===== src/rtl/pic_irq_ctrl.sv =====
// pic_irq_ctrl: parametrised 8259-style interrupt controller with IRR/ISR/IMR,
// fully nested fixed or rotating priority, edge/level triggering and auto-EOI.
// Ports:
//   clk_i, rst_i        clock, synchronous active-high reset
//   cs_i, wr_i, rd_i    register bus strobes (wr/rd qualified by cs)
//   a_i, din_i, dout_o  register address, write data, registered read data
//   ir_i                interrupt request lines (synchronous to clk_i)
//   int_o               registered interrupt request to the CPU
//   inta_i              one-cycle acknowledge from the CPU
//   vec_o, vec_valid_o  vector returned the cycle after inta_i
module pic_irq_ctrl #(
   parameter int NUM_IR = 8,
   parameter int DW     = 8
) (
   input  logic              clk_i,
   input  logic              rst_i,
   input  logic              cs_i,
   input  logic              wr_i,
   input  logic              rd_i,
   input  logic [1:0]        a_i,
   input  logic [DW-1:0]     din_i,
   output logic [DW-1:0]     dout_o,
   input  logic [NUM_IR-1:0] ir_i,
   output logic              int_o,
   input  logic              inta_i,
   output logic [DW-1:0]     vec_o,
   output logic              vec_valid_o
);

   localparam int IDW = (NUM_IR > 1) ? $clog2(NUM_IR) : 1;

   // (l + 1) mod NUM_IR without a divider
   function automatic logic [IDW-1:0] nxt(input logic [IDW-1:0] l);
      if (int'(l) == NUM_IR - 1) return '0;
      return l + 1'b1;
   endfunction

   // Highest-priority set bit of v when level p ranks first: {found, level}
   function automatic logic [IDW:0] top(input logic [NUM_IR-1:0] v,
                                        input logic [IDW-1:0]    p);
      logic           f;
      logic [IDW-1:0] l;
      logic [IDW-1:0] r;
      f = 1'b0;
      r = '0;
      l = p;
      for (int k = 0; k < NUM_IR; k++) begin
         if (!f && v[l]) begin
            f = 1'b1;
            r = l;
         end
         l = nxt(l);
      end
      return {f, r};
   endfunction

   // Distance of level l from the top-priority level p (0 = highest)
   function automatic logic [IDW-1:0] rank(input logic [IDW-1:0] l,
                                           input logic [IDW-1:0] p);
      if (l >= p) return l - p;
      return IDW'(int'(l) + NUM_IR - int'(p));
   endfunction

   logic [2:0]        ctrl_q, ctrl_d;
   logic [DW-1:IDW]   base_q, base_d;
   logic [NUM_IR-1:0] imr_q, imr_d;
   logic [NUM_IR-1:0] irr_q, irr_d;
   logic [NUM_IR-1:0] isr_q, isr_d;
   logic [NUM_IR-1:0] ir_q;
   logic [IDW-1:0]    ptr_q, ptr_d;
   logic              int_q, int_d;
   logic [DW-1:0]     dout_q, dout_d;
   logic [DW-1:0]     vec_q, vec_d;
   logic              vv_q, vv_d;

   logic              ltim, aeoi, rot;
   logic [IDW-1:0]    pp;
   logic              win_f, isr_f;
   logic [IDW-1:0]    win_l, isr_l;
   logic              we, re, ack;
   logic [IDW-1:0]    eoi_l;

   assign ltim = ctrl_q[0];
   assign aeoi = ctrl_q[1];
   assign rot  = ctrl_q[2];
   assign pp   = rot ? ptr_q : '0;

   assign {win_f, win_l} = top(irr_q & ~imr_q, pp);
   assign {isr_f, isr_l} = top(isr_q, pp);

   assign we    = cs_i & wr_i;
   assign re    = cs_i & rd_i;
   assign ack   = inta_i & win_f;
   assign eoi_l = din_i[IDW-1:0];

   always_comb begin
      ctrl_d = ctrl_q;
      base_d = base_q;
      imr_d  = imr_q;
      irr_d  = irr_q;
      isr_d  = isr_q;
      ptr_d  = ptr_q;
      dout_d = dout_q;
      vec_d  = vec_q;
      vv_d   = 1'b0;

      // Full nesting: an in-service level of equal or higher rank blocks
      int_d = win_f & (~isr_f | (rank(win_l, pp) < rank(isr_l, pp)));

      if (re) begin
         unique case (a_i)
            2'd0: dout_d = DW'(ctrl_q);
            2'd1: dout_d = DW'(isr_q);
            2'd2: dout_d = DW'(imr_q);
            2'd3: dout_d = DW'(irr_q);
         endcase
      end

      if (ltim) begin
         irr_d = ir_i;
      end else begin
         if (ack) irr_d[win_l] = 1'b0;
         // a fresh edge overrides the acknowledge clear
         irr_d = irr_d | (ir_i & ~ir_q);
      end

      if (we && a_i == 2'd3) begin
         if (din_i[6]) begin
            if (|isr_q && int'(eoi_l) < NUM_IR) begin
               isr_d[eoi_l] = 1'b0;
               if (rot) ptr_d = nxt(eoi_l);
            end
         end else if (din_i[7] && isr_f) begin
            isr_d[isr_l] = 1'b0;
            if (rot) ptr_d = nxt(isr_l);
         end
      end

      // Acknowledge after EOI so a same-bit set wins
      if (ack) begin
         if (!aeoi) isr_d[win_l] = 1'b1;
         else if (rot) ptr_d = nxt(win_l);
      end

      if (inta_i) begin
         vv_d  = 1'b1;
         vec_d = {base_q, win_f ? win_l : IDW'(NUM_IR - 1)};
      end

      // Register writes last: a CTRL write clears state over everything
      if (we) begin
         unique case (a_i)
            2'd0: begin
               ctrl_d = din_i[2:0];
               irr_d  = '0;
               isr_d  = '0;
               ptr_d  = '0;
            end
            2'd1: base_d = din_i[DW-1:IDW];
            2'd2: imr_d  = din_i[NUM_IR-1:0];
            2'd3: ;
         endcase
      end
   end

   always_ff @(posedge clk_i) begin
      if (rst_i) begin
         ctrl_q <= '0;
         base_q <= '0;
         imr_q  <= '0;
         irr_q  <= '0;
         isr_q  <= '0;
         ptr_q  <= '0;
         ir_q   <= '1;
         int_q  <= 1'b0;
         dout_q <= '0;
         vec_q  <= '0;
         vv_q   <= 1'b0;
      end else begin
         ctrl_q <= ctrl_d;
         base_q <= base_d;
         imr_q  <= imr_d;
         irr_q  <= irr_d;
         isr_q  <= isr_d;
         ptr_q  <= ptr_d;
         ir_q   <= ir_i;
         int_q  <= int_d;
         dout_q <= dout_d;
         vec_q  <= vec_d;
         vv_q   <= vv_d;
      end
   end

   assign dout_o      = dout_q;
   assign int_o       = int_q;
   assign vec_o       = vec_q;
   assign vec_valid_o = vv_q;

endmodule

===== config.mk =====
export PLATFORM = ihp-sg13g2
export DESIGN_NAME = pic_irq_ctrl
export DESIGN_NICKNAME = d
export VERILOG_FILES = /design/src/rtl/pic_irq_ctrl.sv
export SDC_FILE = /design/constraint.sdc
export NUM_CORES = 1
export LEC_CHECK = 0
export BUFFER_PORTS_ARGS = -buffer_cell sg13g2_buf_4
export CORE_UTILIZATION = 45
export DETAILED_ROUTE_END_ITERATION = 16
export PLACE_DENSITY = 0.66
export SLEW_MARGIN = 20
export SYNTH_ARGS = -nofsm -noshare
export SYNTH_HDL_FRONTEND = slang
export SYNTH_SLANG_ARGS = --single-unit

===== constraint.sdc =====
create_clock -name clk_i -period 6.7 [get_ports clk_i]
set_clock_uncertainty 0.15 [all_clocks]
set_input_delay 1.34 -clock clk_i [delete_from_list [all_inputs] [get_ports clk_i]]
set_output_delay 1.34 -clock clk_i [all_outputs]
set_load 0.005 [all_outputs]

Word level (Yosys, flattened, before mapping)
Cells that the tools add are included.
{"block": "totals", "n_memories": 0, "input_bits": 24, "wordCells": 258, "rom_bits": 0, "latch_bits": 0, "ff_bits": 61, "ramBits": 0, "output_inout_bits": 18}
{"block": "op_classes", "n_bitwise": 18, "n_eq_ne": 13, "magnitude_cmp": 17, "div_mod_pow": 0, "multipliers": 0, "add_sub_neg": 16, "shift": 0, "reduce_logical": 38, "n_mux": 145}
{"op": "$mux W3", "count": 53}
{"op": "$mux W8", "count": 13}
{"op": "$mux W1", "count": 59}
{"op": "$bmux W1 S3", "count": 16}
{"op": "$lt A3 B4 Y1 const B", "count": 11}
{"op": "$and A8 B8 Y8", "count": 5}
{"op": "$not A8 Y8", "count": 5}
{"op": "$add A3 B1 Y3 const B", "count": 12}
{"op": "$pmux W8 S4", "count": 1}
{"op": "$eq A3 B1 Y1 const B", "count": 10}
{"op": "$logic_and A1 B1 Y1", "count": 19}
{"op": "$or A8 B8 Y8", "count": 2}
{"op": "$logic_not A1 Y1", "count": 14}
{"op": "$sub A3 B3 Y3", "count": 4}
{"op": "$demux W1 S3", "count": 3}
{"op": "$ge A3 B1 Y1 const B", "count": 3}
{"op": "$reduce_or A8 Y1", "count": 1}
{"op": "$ge A3 B3 Y1", "count": 2}
{"op": "$reduce_and A2 Y1", "count": 3}
{"op": "$and A1 B1 Y1", "count": 4}
{"op": "$eq A2 B2 Y1 const B", "count": 2}
{"op": "$lt A3 B3 Y1", "count": 1}
{"op": "$eq A2 B1 Y1 const B", "count": 1}
{"op": "$logic_not A2 Y1", "count": 1}
{"op": "2 further kinds", "count": 2}

Depth between registers and ports, before layout
Gate-level depths: netlist of run 1.
{"block": "depth", "ltp_word": 42, "depth_mapped": 16, "depth_no_buf": 11}

Least setup slack after synthesis of run 1
Ideal clock, no wire load.
{"block": "synth_path", "path_type": "in2reg", "from": "input port cs_i", "to": "register isr_q[2]", "setup_time_ns": 0.124, "path_slack_ns": 4.122, "arrival_time_ns": 2.304, "path_buffers": 3, "cell_stages": 7, "required_time_ns": 6.426, "path_cell_list": "buf_1 nand2_1 nor3_1 or2_1 buf_1 buf_1 nor2_1"}
{"block": "synth_via", "elab_chain_len": 8}
{"item": "start, declared", "line_no": "17", "rtl": "input logic cs_i,"}
{"item": "$and A1 B1 Y1 *", "line_no": "91", "rtl": "assign we = cs_i & wr_i;"}
{"item": "$logic_and A1 B1 Y1", "line_no": "127", "rtl": "if (we && a_i == 2'd3) begin"}
{"item": "$mux W8", "line_no": "127"}
{"item": "$or A8 B8 Y8 (no source line)"}
{"item": "$mux W8", "line_no": "141", "rtl": "if (!aeoi) isr_d[win_l] = 1'b1;"}
{"item": "$mux W8", "line_no": "140", "rtl": "if (ack) begin"}
{"item": "$mux W8", "line_no": "152", "rtl": "unique case (a_i)"}
{"item": "$mux W8 *", "line_no": "151", "rtl": "if (we) begin"}
{"item": "end signal, assigned", "line_no": "184", "rtl": "isr_q <= isr_d;"}
{"item": "end, declared", "line_no": "68", "rtl": "logic [NUM_IR-1:0] isr_q, isr_d;"}
Mark *: on every way between the ends. The rest lies on a longest branch, timed or not.
A chain may end at the register's enable or synchronous reset.

Worst setup path after layout of run 1
{"block": "layout_path", "from": "register ctrl_q[2]", "to": "register int_q, in the netlist int_o"}
{"block": "layout_via", "elab_chain_len": 32, "elab_cells_between_ends": 139, "classes_between": "add/sub: 13; order compare: 3; eq/ne: 7; mux: 85; bitwise: 3; reduce/logical: 28"}
{"item": "start, declared", "line_no": "64", "rtl": "logic [2:0] ctrl_q, ctrl_d;"}
{"item": "start signal, assigned", "line_no": "180", "rtl": "ctrl_q <= ctrl_d;"}
{"item": "$mux W3 *", "line_no": "86", "rtl": "assign pp = rot ? ptr_q : '0;"}
{"item": "branches (longest 30 deep; another with $add A3 B1 Y3)"}
{"item": "$and A1 B1 Y1 *", "line_no": "108", "rtl": "int_d = win_f & (~isr_f | (rank(win_l, pp) < rank(isr_l, pp)));"}
{"item": "end signal, assigned", "line_no": "187", "rtl": "int_q <= int_d;"}
{"item": "end, declared", "line_no": "71", "rtl": "logic int_q, int_d;"}
Every way passes the cells marked *. The select of a mux whose other input is x is not followed.

==> results of run 1 <==
## area by class of cell
type	count	area [sq um]	share of cell area, %
Clock buffer	17	749	6.67
Tie cell	61	443	3.94
Clock inverter	3	16.3	0.145
Multi-Input combinational cell	542	6000	53.4
Timing Repair Buffer	83	900	8.01
Sequential cell	61	2990	26.6
Inverter	27	147	1.31
## synthesized netlist by cell type (7+ instances only)
cell	n
sg13g2_nand3b_1	7
sg13g2_or2_1	18
sg13g2_o21ai_1	48
sg13g2_buf_1	33
sg13g2_a22oi_1	23
sg13g2_a21oi_1	67
sg13g2_nor2_1	37
sg13g2_nand3_1	19
sg13g2_mux4_1	16
sg13g2_buf_2	13
sg13g2_dfrbpq_1	61
sg13g2_xnor2_1	7
sg13g2_nor2b_1	27
sg13g2_nand2_1	77
sg13g2_nand4_1	7
sg13g2_a221oi_1	27
sg13g2_nand2b_1	35
sg13g2_a21o_1	11
sg13g2_and2_1	20
sg13g2_nor3_1	19
sg13g2_mux2_1	37
sg13g2_buf_8	8
sg13g2_inv_1	27
## cell families after synthesis
| group | Yosys count |
|---|---|
| AND/OR/NAND/NOR | 300 |
| flip-flops | 61 |
| XOR/XNOR | 10 |
| multiplexers | 55 |
| buffers and inverters | 88 |
| other | 1 |
| AO/OA/AOI/OAI | 177 |
## critical path: stages (launching register included)
cell             delay, ps
sg13g2_dfrbpq_1        190
sg13g2_buf_1           170
sg13g2_buf_1           180
sg13g2_nand2_2         140
sg13g2_buf_1           190
sg13g2_mux2_1          230
sg13g2_mux4_1          220
sg13g2_nor2_2          110
sg13g2_a221oi_1        250
sg13g2_buf_1           220
sg13g2_nand2b_1        110
sg13g2_nor4_1           40
sg13g2_or4_1           160
sg13g2_a221oi_1        210
sg13g2_nor3_1           90
sg13g2_nor4_2          160
## per-layer routing
layer   global-route usage [%]  wire [um]  vias up
Metal5                       0         43        -
Metal4                   0.511       1520        4
Metal3                    14.4       9830      253
Metal2                    23.4      11300     2497
Metal1                       -          -     2669
## state kept, by name, indices dropped and copies added, names as in the netlist
| register | cells |
|---|---|
| base_q | 5 |
| ctrl_q | 3 |
| dout_o | 8 |
| imr_q | 8 |
| int_o | 1 |
| ir_q | 8 |
| irr_q | 8 |
| isr_q | 8 |
| ptr_q | 3 |
| vec_o | 8 |
| vec_valid_o | 1 |
## where the power goes
group | switching [mW] | total, mW | internal [mW]
Sequential | 0.00934 | 0.519 | 0.509
Clock | 0.135 | 0.493 | 0.358
Combinational | 0.0880 | 0.151 | 0.0626
Total | 0.232 | 1.16 | 0.930
## worst max path at each step
stage                                 from                   to  slack, ps  cells past startpoint
floorplan                             cs_i  isr_q[2]$_SDFF_PP0_       4120                      7
global placement    ctrl_q[2]$_SDFFE_PP0P_     int_o$_SDFF_PP0_       3830                     15
detailed placement  ctrl_q[2]$_SDFFE_PP0P_     int_o$_SDFF_PP0_       3750                     14
CTS                 ctrl_q[2]$_SDFFE_PP0P_     int_o$_SDFF_PP0_       3730                     14
global route        ctrl_q[2]$_SDFFE_PP0P_     int_o$_SDFF_PP0_       3450                     14
finish              ctrl_q[2]$_SDFFE_PP0P_     int_o$_SDFF_PP0_       3740                     15
## metrics by stage
step	cells	hold slack, ps	area, sq um	total power [mW]	setup slack, ps
after floorplan	752	124	10300	0.623	4120
after global placement	774	135	10500	0.667	3830
after detailed placement	774	141	10500	0.670	3750
after CTS	794	142	11200	1.17	3730
after global routing	794	170	11200	1.20	3450
final	794	142	11200	1.16	3740
## placed cells by master, fill, tap and decap left out, drive strengths merged
cell type and count:
nand3b 7, mux2 39, xor2 3, xnor2 7
nand4 7, or3 3, nand2b 35, nor4 8
nor3 20, a21o 11, dfrbpq 61, nand2 80
a21oi 68, buf 100, or2 19, nor2b 28
inv 30, a221oi 27, tiehi 61, and4 5
a22oi 23, or4 5, and3 4, nand3 19
mux4 16, nor2 39, and2 21, o21ai 48
==> Implementation_results.wiki, run 1 <==
{| class="wikitable"
! Metric !! Value
|-
| Clk slew on worst S/H paths || 30 ps
|-
| Hold Crit Depth || 2
|-
| Number of gates resized after cts || 0
|-
| Gate count after technology mapping || ~690
|-
| Fin Setup TNS || 0 ps
|-
| Antenna violations before repair || 0
|-
| Hold Crit Class || reg2reg
|-
| Utilization after layout || 53.1%
|-
| H-tree levels || 4
|-
| Largest area contributor in the netlist || sg13g2_dfrbpq_1
|-
| Area fraction of the dominant cell type after synthesis || a little over 30%
|-
| Critical path type || reg2reg
|-
| Number of DRC markers after the initial detailed-route iteration || 302
|-
| Number of max-cap violations || 0
|-
| Layout Nets || 817
|-
| Largest family of logic cells by synthesized area || simple AND/OR/NAND/NOR gates
|-
| First-pass GRT wire length || 35,800 um
|-
| Post-CTS setup buffers || 0
|-
| Compound-Gate Fraction of Synth Area || around a fifth
|-
| Initial core utilization || 46.5%
|-
| Total global-route track usage || 9.34%
|-
| Part of the Yosys area used for sequential elements || 30.3%
|-
| Total of flip-flops plus latches after synthesis || between 60 and 70
|-
| Last weighted congestion value of the routability-driven placer || 0.521
|-
| Portion of the clock cycle consumed by the worst path in the final layout || 44.2%
|-
| P&R area growth vs syn || 14.1%
|-
| Element type at the critical path end || flip-flop
|-
| Status || finished with violations
|-
| Number of max-slew violations in the final report || 0
|-
| Number of warning messages in the yosys log || 1
|-
| Worst hold start || base_q[7]$_SDFFE_PP0P_
|-
| Synthesized-area fraction occupied by xor and xnor cells || around 1.5%
|-
| TritonCTS sink count || 61
|-
| R2r endpoint || int_o$_SDFF_PP0_
|-
| Worst Reg-to-Reg Cells || 15
|-
| Power per Cell Area || 103 nW/um^2
|-
| Fmax || between 0.3 and 0.4 GHz
|-
| N_diodes || 0
|-
| Chip Width || 183 um
|-
| Post-CTS Hold Buffers || 0
|-
| Maximum number of buffers from clock root to sink || 2
|-
| Required arrival time at the worst endpoint || 6690 ps
|-
| Source-to-sink clock delay at the later pin of the worst-skew pair || ~290 ps
|-
| Violated checks || fanout limit
|-
| WL final || between 20,000 and 25,000 um
|-
| Worst VDD drop || ~1.6 mV
|-
| I/O pin count || 42
|-
| Number of tap cells added at floorplan || 0
|-
| Hold violation total from the final report || 0
|-
| Largest fanout on the critical path || 8
|-
| Period minus WS final || between 2000 and 3000 ps
|-
| Static power due to leakage || slightly below 700 nW
|-
| Total CTS buffers || 17
|-
| DRC violations left || 0
|-
| Fraction of synthesized area in multiplexers || 13.4%
|-
| Netlist Area Pre-Place || 9850 sq um
|-
| Most used flip-flop cell after synthesis || sg13g2_dfrbpq_1
|-
| Reg-to-reg startpoint || ctrl_q[2]$_SDFFE_PP0P_
|-
| Mean routed wirelength per cell || 28.6 um
|-
| Core footprint || about 21,000 sq um
|-
| Gr ovfl total || 0
|-
| Number of port buffers || 41
|-
| Antenna viol nets, final || 0
|-
| CP Launch Type || flip-flop
|-
| Most area-consuming cells after synthesis || sg13g2_dfrbpq_1 (30%), sg13g2_mux2_1 (6.8%), sg13g2_mux4_1 (6.2%)
|-
| Setup slack of the most critical reg-to-reg path || 3740 ps
|-
| Maximum number of pins on one net before global-route repair || 17
|-
| Slew at the pin closest to its max-slew limit || 526 ps
|-
| Share of post-route cells with drive strength above 1 || 9.07%
|-
| Post-synthesis simple-gate area fraction || between 20% and 30%
|-
| TritonCTS clock tree || built
|-
| Core Rows || 38
|-
| Vias in the first global route || 5,388
|-
| Y dimension of the die || 183 um
|-
| Half-perimeter wire length after placement || between 15,000 and 20,000 um
|-
| Hold path endpoint || vec_o[7]$_SDFFE_PP0P_
|-
| Filler Cells Inserted || 1,217
|-
| Signal arrival time at the worst endpoint || 2960 ps
|-
| Setup repair after global routing missed its margin || false
|-
| Worst max-slew margin expressed relative to the limit || between 70% and 80%
|-
| Final setup vio count || 0
|-
| Clock tree root buffer cell || sg13g2_buf_8
|-
| Mean cell area of the mapped netlist || about 14 sq um
|-
| Distinct cells, synth || 41
|-
| Area of the die || 33,500 sq um
|-
| Via count || 5,423
|-
| Max-fanout violation count || 1
|-
| First drt pass iteration count || 5
|-
| Avg Vias per Cell || 6.83
|}
Note: power is estimated with default switching activity, not from simulation.
==> run 2, diff against run 1 <==
==> constraint.sdc (replaced) <==
create_clock -name clk_i -period 3.1 [get_ports clk_i]
set_clock_uncertainty 0.15 [all_clocks]
set_input_delay 0.62 -clock clk_i [delete_from_list [all_inputs] [get_ports clk_i]]
set_output_delay 0.62 -clock clk_i [all_outputs]
set_load 0.005 [all_outputs]
==> run 2 against run 1 <==
  * The flow still finishes with violations (fanout limit)
  * Die area stayed put
  * Combinational power is 120% higher
  * Count of clock-buffer cells in the layout stayed put
  * Largest cell class unchanged
==> Implementation_results.wiki, run 2 (synthesis results as in run 1) <==
{| class="wikitable"
! Metric !! Value
|-
| Final setup vio count || 0 (unchanged)
|-
| Antenna violations before repair || 0 (unchanged)
|-
| Number of DRC markers after the initial detailed-route iteration || 381 (+26%)
|-
| Violated checks || fanout limit
|-
| Setup repair after global routing missed its margin || false
|-
| Gr ovfl total || 0 (unchanged)
|-
| Worst VDD drop || 7.78 mV (+380%)
|-
| Period minus WS final || 2840 ps (-126 ps)
|-
| Metal3 wirelength from detailed routing || 9920 um (+0.88%)
|-
| Maximum number of pins on one net before global-route repair || 17 (unchanged)
|-
| DRC violations left || 0 (unchanged)
|-
| Post-CTS Hold Buffers || 0 (unchanged)
|-
| H-tree levels || 4 (unchanged)
|-
| Reg-to-reg startpoint || ctrl_q[2]$_SDFFE_PP0P_
|-
| Number of buffer and inverter instances along the worst setup path || 3 (-1)
|-
| Number of tap cells added at floorplan || 0 (unchanged)
|-
| Final Instance Area || 11,300 sq um (+0.45%)
|-
| Worst hold start || dout_o[3]$_SDFFE_PP0P_
|-
| Metal2 Routed Length || 11,200 um (-0.75%)
|-
| Total global-route track usage || 9.37% (+0.035 points)
|-
| Slowest-stage cell, CP || sg13g2_dfrbpq_1
|-
| Number of port buffers || 41 (unchanged)
|-
| Largest incremental delay on the critical path || 260 ps (about the same)
|-
| Mean routed wirelength per cell || 28.7 um (+0.39%)
|-
| Clock tree root buffer cell || sg13g2_buf_8
|-
| Last weighted congestion value of the routability-driven placer || 0.524 (+0.65%)
|-
| DP Area || 10,500 sq um (+0.33%)
|-
| Source of the critical timing path || ctrl_q[2]$_SDFFE_PP0P_
|-
| P&R area growth vs syn || 14.6%
|-
| Number of max-slew violations in the final report || 0 (unchanged)
|-
| Source-to-sink clock delay at the later pin of the worst-skew pair || 300 ps (about the same)
|-
| CP Launch Type || flip-flop
|-
| Area of the die || 33,500 sq um (unchanged)
|-
| Metal4 WL || 1740 um (+15%)
|-
| Hold Crit Class || reg2reg
|-
| Series of cell instances along the critical path || buf_1 -> buf_2 -> and2_1 -> buf_1 -> mux2_1 -> and3_1 -> nor2_1 -> a21o_1 -> a22oi_1 -> a21o_1 -> xor2_1 -> a22oi_1 -> o21ai_1 -> a221oi_1
|-
| Status || finished with violations
|-
| Number of gates resized after cts || 0 (unchanged)
|-
| Top cell family by delay on the critical path || compound AO/OA/AOI/OAI gates
|-
| First drt pass iteration count || 5 (unchanged)
|-
| Highest-count cells in the layout ignoring fill and taps || sg13g2_nand2_1 (77), sg13g2_a21oi_1 (67), sg13g2_dfrbpq_1 (61), sg13g2_tiehi (61), sg13g2_o21ai_1 (48)
|-
| Required arrival time at the worst endpoint || 3070 ps (-3620 ps)
|-
| Static power due to leakage || 674 nW (-0.85%)
|-
| Antenna viol nets, final || 0 (unchanged)
|-
| Max-fanout violation count || 1 (unchanged)
|-
| Slew at the pin closest to its max-slew limit || 534 ps (+7.29 ps)
|-
| TritonCTS sink count || 61 (unchanged)
|-
| Number of max-cap violations || 0 (unchanged)
|-
| TritonCTS clock tree || built
|-
| Initial core utilization || 46.5% (unchanged)
|-
| Clk slew on worst S/H paths || 30 ps (about the same)
|-
| Avg Vias per Cell || 6.86 (+0.49%)
|-
| Y dimension of the die || 183 um (unchanged)
|-
| Critical path type || reg2reg
|-
| Core Rows || 38 (unchanged)
|-
| Most frequent standard cell in the layout excluding fill and tap cells || sg13g2_nand2_1
|-
| N_diodes || 0 (unchanged)
|-
| Via count || 5,491 (+1.3%)
|-
| Overall power after layout || 2.52 mW (+120%)
|-
| Core footprint || 21,200 sq um (unchanged)
|-
| Post-Place Setup Slack || 262 ps (-3490 ps)
|-
| Filler Cells Inserted || 1,229 (+0.99%)
|-
| First-pass GRT wire length || 35,800 um (+0.12%)
|-
| Fmax || 0.353 GHz (+4.4%)
|-
| Signal arrival time at the worst endpoint || 2810 ps (-150 ps)
|-
| Hold violation total from the final report || 0 (unchanged)
|-
| Vias in the first global route || 5,361 (-0.50%)
|-
| Fin Setup TNS || 0 ps (unchanged)
|-
| Element type at the critical path end || flip-flop
|-
| Maximum number of buffers from clock root to sink || 2 (unchanged)
|-
| Power per Cell Area || 223 nW/um^2 (+120%)
|-
| Post-CTS setup buffers || 0 (unchanged)
|-
| Total CTS buffers || 17 (unchanged)
|-
| Layout Nets || 823 (+0.73%)
|-
| Share of post-route cells with drive strength above 1 || 9.50% (+0.43 points)
|-
| I/O pin count || 42 (unchanged)
|-
| Portion of the clock cycle consumed by the worst path in the final layout || 91.5% (+47 points)
|-
| Crit path setup slack, layout || 264 ps (-3470 ps)
|-
| WL final || 23,000 um (+1.1%)
|-
| Half-perimeter wire length after placement || 18,700 um (+1.9%)
|-
| Largest fanout on the critical path || 8 (unchanged)
|-
| Chip Width || 183 um (unchanged)
|-
| Worst max-slew margin expressed relative to the limit || 78.7% (-0.29 points)
|}
-- run 2: worst min-delay path, stage by stage (launching register included) --
cell and delay, ps:
sg13g2_dfrbpq_1 180, sg13g2_a21oi_1 50, sg13g2_nor3_1 40
-- run 2: worst paths after layout --
check,slack [ps],end,depth (start not counted)
worst max-delay path,260,ptr_q[1]$_SDFF_PP0_,14
worst min-delay path,140,dout_o[3]$_SDFFE_PP0P_,2
worst max register to register,260,ptr_q[1]$_SDFF_PP0_,14
worst min register to register,140,dout_o[3]$_SDFFE_PP0P_,2
-- run 2: where the power goes --
| part | internal [mW] | switching, mW |
|---|---|---|
| registers | 1.10 | 0.0221 |
| logic | 0.137 | 0.189 |
| clock network | 0.774 | 0.300 |
| total | 2.01 | 0.511 |
-- run 2: area by class of cell --
type                            instances  area (sq um)  share of cell area, %
Clock inverter                          3          16.3                  0.145
Inverter                               27           147                   1.30
Timing Repair Buffer                   89           951                   8.42
Sequential cell                        61          2990                   26.5
Clock buffer                           17           749                   6.64
Multi-Input combinational cell        542          6000                   53.1
Tie cell                               61           443                   3.92
-- run 2: per-layer routing --
layer | share of wire, % | track usage [%]
Metal2 | 49 | 23.4
Metal3 | 43 | 14.2
Metal4 | 7.6 | 1.01
Metal5 | 0.34 | 0
-- run 2: per-stage QoR --
step / hold WS (ps) / std cells / util [%]
after detailed placement: 144 / 778 / 49.7
after global placement: 135 / 778 / 49.7
after global routing: 164 / 800 / 53.4
after floorplan: 124 / 752 / -
final: 144 / 800 / 53.4
after CTS: 151 / 798 / 53.3
==> run 3, diff against run 2 <==
--- a/config.mk
+++ b/config.mk
@@ -6,9 +6,9 @@
 export NUM_CORES = 1
 export LEC_CHECK = 0
 export BUFFER_PORTS_ARGS = -buffer_cell sg13g2_buf_4
-export CORE_UTILIZATION = 45
+export CORE_UTILIZATION = 50
 export DETAILED_ROUTE_END_ITERATION = 16
-export PLACE_DENSITY = 0.66
+export PLACE_DENSITY = 0.71
 export SLEW_MARGIN = 20
 export SYNTH_ARGS = -nofsm -noshare
 export SYNTH_HDL_FRONTEND = slang
==> run 3 against run 2 <==
  * The flow still finishes with violations (fanout limit)
  * Largest power group unchanged
  * Count of clock-buffer cells in the layout unchanged
  * Final cell count is 0.50% lower
  * Sequential share of layout area about the same
  * Sequential power about the same
  * Total power decreased by 0.54%
  * Die area is 8.1% lower
  * Critical endpoint is now int_o$_SDFF_PP0_
==> Implementation_results.wiki, run 3 (synthesis results as in run 1) <==
{| class="wikitable"
! Metric !! Value
|-
| Hold violation total from the final report || 0 (unchanged)
|-
| Fmax || 0.351 GHz (-0.50%)
|-
| Post-CTS setup buffers || 0 (unchanged)
|-
| Vias in the first global route || 5,329 (-0.60%)
|-
| First-pass GRT wire length || 35,600 um (-0.54%)
|-
| Initial core utilization || 51.8% (+5.3 points)
|-
| Number of port buffers || 41 (unchanged)
|-
| Antenna violations before repair || 0 (unchanged)
|-
| Required arrival time at the worst endpoint || 3100 ps (+30 ps)
|-
| TritonCTS sink count || 61 (unchanged)
|-
| Clock group share of total power || 42.4% (-0.2 points)
|-
| Maximum number of buffers from clock root to sink || 2 (unchanged)
|-
| Hold Crit Depth || 2 (unchanged)
|-
| Metal3 wirelength from detailed routing || 9670 um (-2.5%)
|-
| Area taken by multi-input logic gates || 6010 sq um (+0.18%)
|-
| Status || finished with violations
|-
| Via count || 5,484 (-0.13%)
|-
| Violated checks || fanout limit
|-
| Metal4 WL || 1690 um (-2.7%)
|-
| H-tree levels || 4 (unchanged)
|-
| Gr ovfl total || 0 (unchanged)
|-
| Share of post-route cells with drive strength above 1 || 9.55% (+0.048 points)
|-
| Post-Place Setup Slack || 260 ps (-1.91 ps)
|-
| Half-perimeter wire length after placement || 18,400 um (-1.7%)
|-
| Number of max-slew violations in the final report || 0 (unchanged)
|-
| Final setup vio count || 0 (unchanged)
|-
| Core Rows || 36 (-5.3%)
|-
| Max-fanout violation count || 1 (unchanged)
|-
| Portion of the clock cycle consumed by the worst path in the final layout || 92.0% (+0.46 points)
|-
| TritonCTS clock tree || built
|-
| Area of the die || 30,800 sq um (-8.1%)
|-
| Maximum number of pins on one net before global-route repair || 17 (unchanged)
|-
| Critical path type || reg2reg
|-
| Filler Cells Inserted || 1,026 (-17%)
|-
| Worst Reg-to-Reg Cells || 13 (-1)
|-
| Antenna viol nets, final || 0 (unchanged)
|-
| Worst max-slew margin expressed relative to the limit || 80.3% (+1.5 points)
|-
| Sequential group share of total power || 44.7% (+0.2 points)
|-
| Fin Setup TNS || 0 ps (unchanged)
|-
| Last weighted congestion value of the routability-driven placer || 0.520 (-0.73%)
|-
| Footprint of the flip-flops and latches || 2990 sq um (unchanged)
|-
| Static power due to leakage || 548 nW (-19%)
|-
| Net switching power figure || 0.498 mW (-2.4%)
|-
| Chip Width || 175 um (-4.1%)
|-
| CP Launch Type || flip-flop
|-
| Most frequent standard cell in the layout excluding fill and tap cells || sg13g2_nand2_1
|-
| Period minus WS final || 2850 ps (+14.3 ps)
|-
| Metal2 Routed Length || 11,100 um (-1.4%)
|-
| Clk slew on worst S/H paths || 30 ps (about the same)
|-
| Net switching fraction of the power || 19.9% (-0.38 points)
|-
| Largest fanout on the critical path || 8 (unchanged)
|-
| Logic pwr share || 12.9% (about the same)
|-
| DRC violations left || 0 (unchanged)
|-
| First drt pass iteration count || 5 (unchanged)
|-
| Layout Nets || 819 (-0.49%)
|-
| Element type at the critical path end || flip-flop
|-
| Crit path setup slack, layout || 249 ps (-14.3 ps)
|-
| Core footprint || 19,000 sq um (-10%)
|-
| Total global-route track usage || 10.1% (+0.69 points)
|-
| Power per Cell Area || 222 nW/um^2 (-0.37%)
|-
| Number of max-cap violations || 0 (unchanged)
|-
| Signal arrival time at the worst endpoint || 2850 ps (+40 ps)
|-
| Worst VDD drop || 14.5 mV (+86%)
|-
| Hold Crit Class || reg2reg
|-
| Avg Vias per Cell || 6.89 (+0.37%)
|-
| Y dimension of the die || 175 um (-4.1%)
|-
| Number of DRC markers after the initial detailed-route iteration || 449 (+18%)
|-
| Clock tree root buffer cell || sg13g2_buf_8
|-
| Total CTS buffers || 17 (unchanged)
|-
| Number of tap cells added at floorplan || 0 (unchanged)
|-
| P&R area growth vs syn || 14.4%
|-
| I/O pin count || 42 (unchanged)
|-
| Pint || 2.01 mW (about the same)
|-
| N_diodes || 0 (unchanged)
|-
| Setup repair after global routing missed its margin || false
|-
| Source-to-sink clock delay at the later pin of the worst-skew pair || 290 ps (about the same)
|-
| Slew at the pin closest to its max-slew limit || 495 ps (-38.8 ps)
|-
| WL final || 22,500 um (-2.0%)
|-
| Mean routed wirelength per cell || 28.3 um (-1.5%)
|-
| Highest-count cells in the layout ignoring fill and taps || sg13g2_nand2_1 (77), sg13g2_a21oi_1 (67), sg13g2_dfrbpq_1 (61), sg13g2_tiehi (61), sg13g2_o21ai_1 (48)
|}
-- run 3: cell types whose count changed in the layout (fill, tap and decap cells not counted) --
cell | before | now
sg13g2_buf_1 | 44 | 41
sg13g2_buf_2 | 4 | 3
sg13g2_nor4_1 | 6 | 5
sg13g2_nor4_2 | 2 | 3
-- run 3: final timing paths --
kind	startpoint	endpoint	slack, ps
worst max-delay path	ctrl_q[2]$_SDFFE_PP0P_	int_o$_SDFF_PP0_	250
worst min-delay path	dout_o[3]$_SDFFE_PP0P_	dout_o[3]$_SDFFE_PP0P_	150
worst max register to register	ctrl_q[2]$_SDFFE_PP0P_	int_o$_SDFF_PP0_	250
worst min register to register	dout_o[3]$_SDFFE_PP0P_	dout_o[3]$_SDFFE_PP0P_	150
-- run 3: metrics by stage --
stage | util (%) | std cells | instance area, sq um | hold slack, ps | total power, mW
floorplan | - | 752 | 10300 | 124 | 1.35
global placement | 55.2 | 776 | 10500 | 135 | 1.44
detailed placement | 55.2 | 776 | 10500 | 142 | 1.45
CTS | 59.2 | 796 | 11300 | 151 | 2.52
global route | 59.3 | 796 | 11300 | 169 | 2.59
finish | 59.3 | 796 | 11300 | 147 | 2.51
-- run 3: critical path, cell delays in order, from the launching register on --
cell and delay, ps:
sg13g2_dfrbpq_1 240, sg13g2_buf_1 190, sg13g2_buf_1 200, sg13g2_nand2b_1 140, sg13g2_mux2_1 220, sg13g2_mux4_1 230
sg13g2_nor2_2 120, sg13g2_a221oi_1 410, sg13g2_nand2b_1 170, sg13g2_nor4_1 40, sg13g2_or4_1 170, sg13g2_a221oi_1 220
sg13g2_nor3_1 90, sg13g2_nor4_2 140
-- run 3: area by class of cell --
class | count | share of cell area [%]
Clock buffer | 17 | 6.65
Multi-Input combinational cell | 542 | 53.3
Clock inverter | 3 | 0.145
Tie cell | 61 | 3.93
Timing Repair Buffer | 85 | 8.16
Sequential cell | 61 | 26.5
Inverter | 27 | 1.30
-- run 3: power groups by stage --
stage               Sequential (mW)  Combinational, mW  Clock (mW)
floorplan                      1.12              0.228           0
global placement               1.13              0.311           0
detailed placement             1.13              0.317           0
CTS                            1.12              0.319        1.08
global route                   1.12              0.355        1.11
finish                         1.12              0.323        1.06
-- run 3: routing by layer --
metal | GRT usage [%] | vias up | part of all wire (%)
Metal5 | 0 | - | 0.32
Metal4 | 0.941 | 9 | 7.5
Metal3 | 15.1 | 278 | 43
Metal2 | 25.5 | 2520 | 49
Metal1 | - | 2677 | -
-- run 3: timing repair --
| item | CTS | global route |
|---|---|---|
| setup endpoints to repair | 0 | 2 |
| hold buffers | 0 | 0 |
| resized for setup | 0 | 1 |
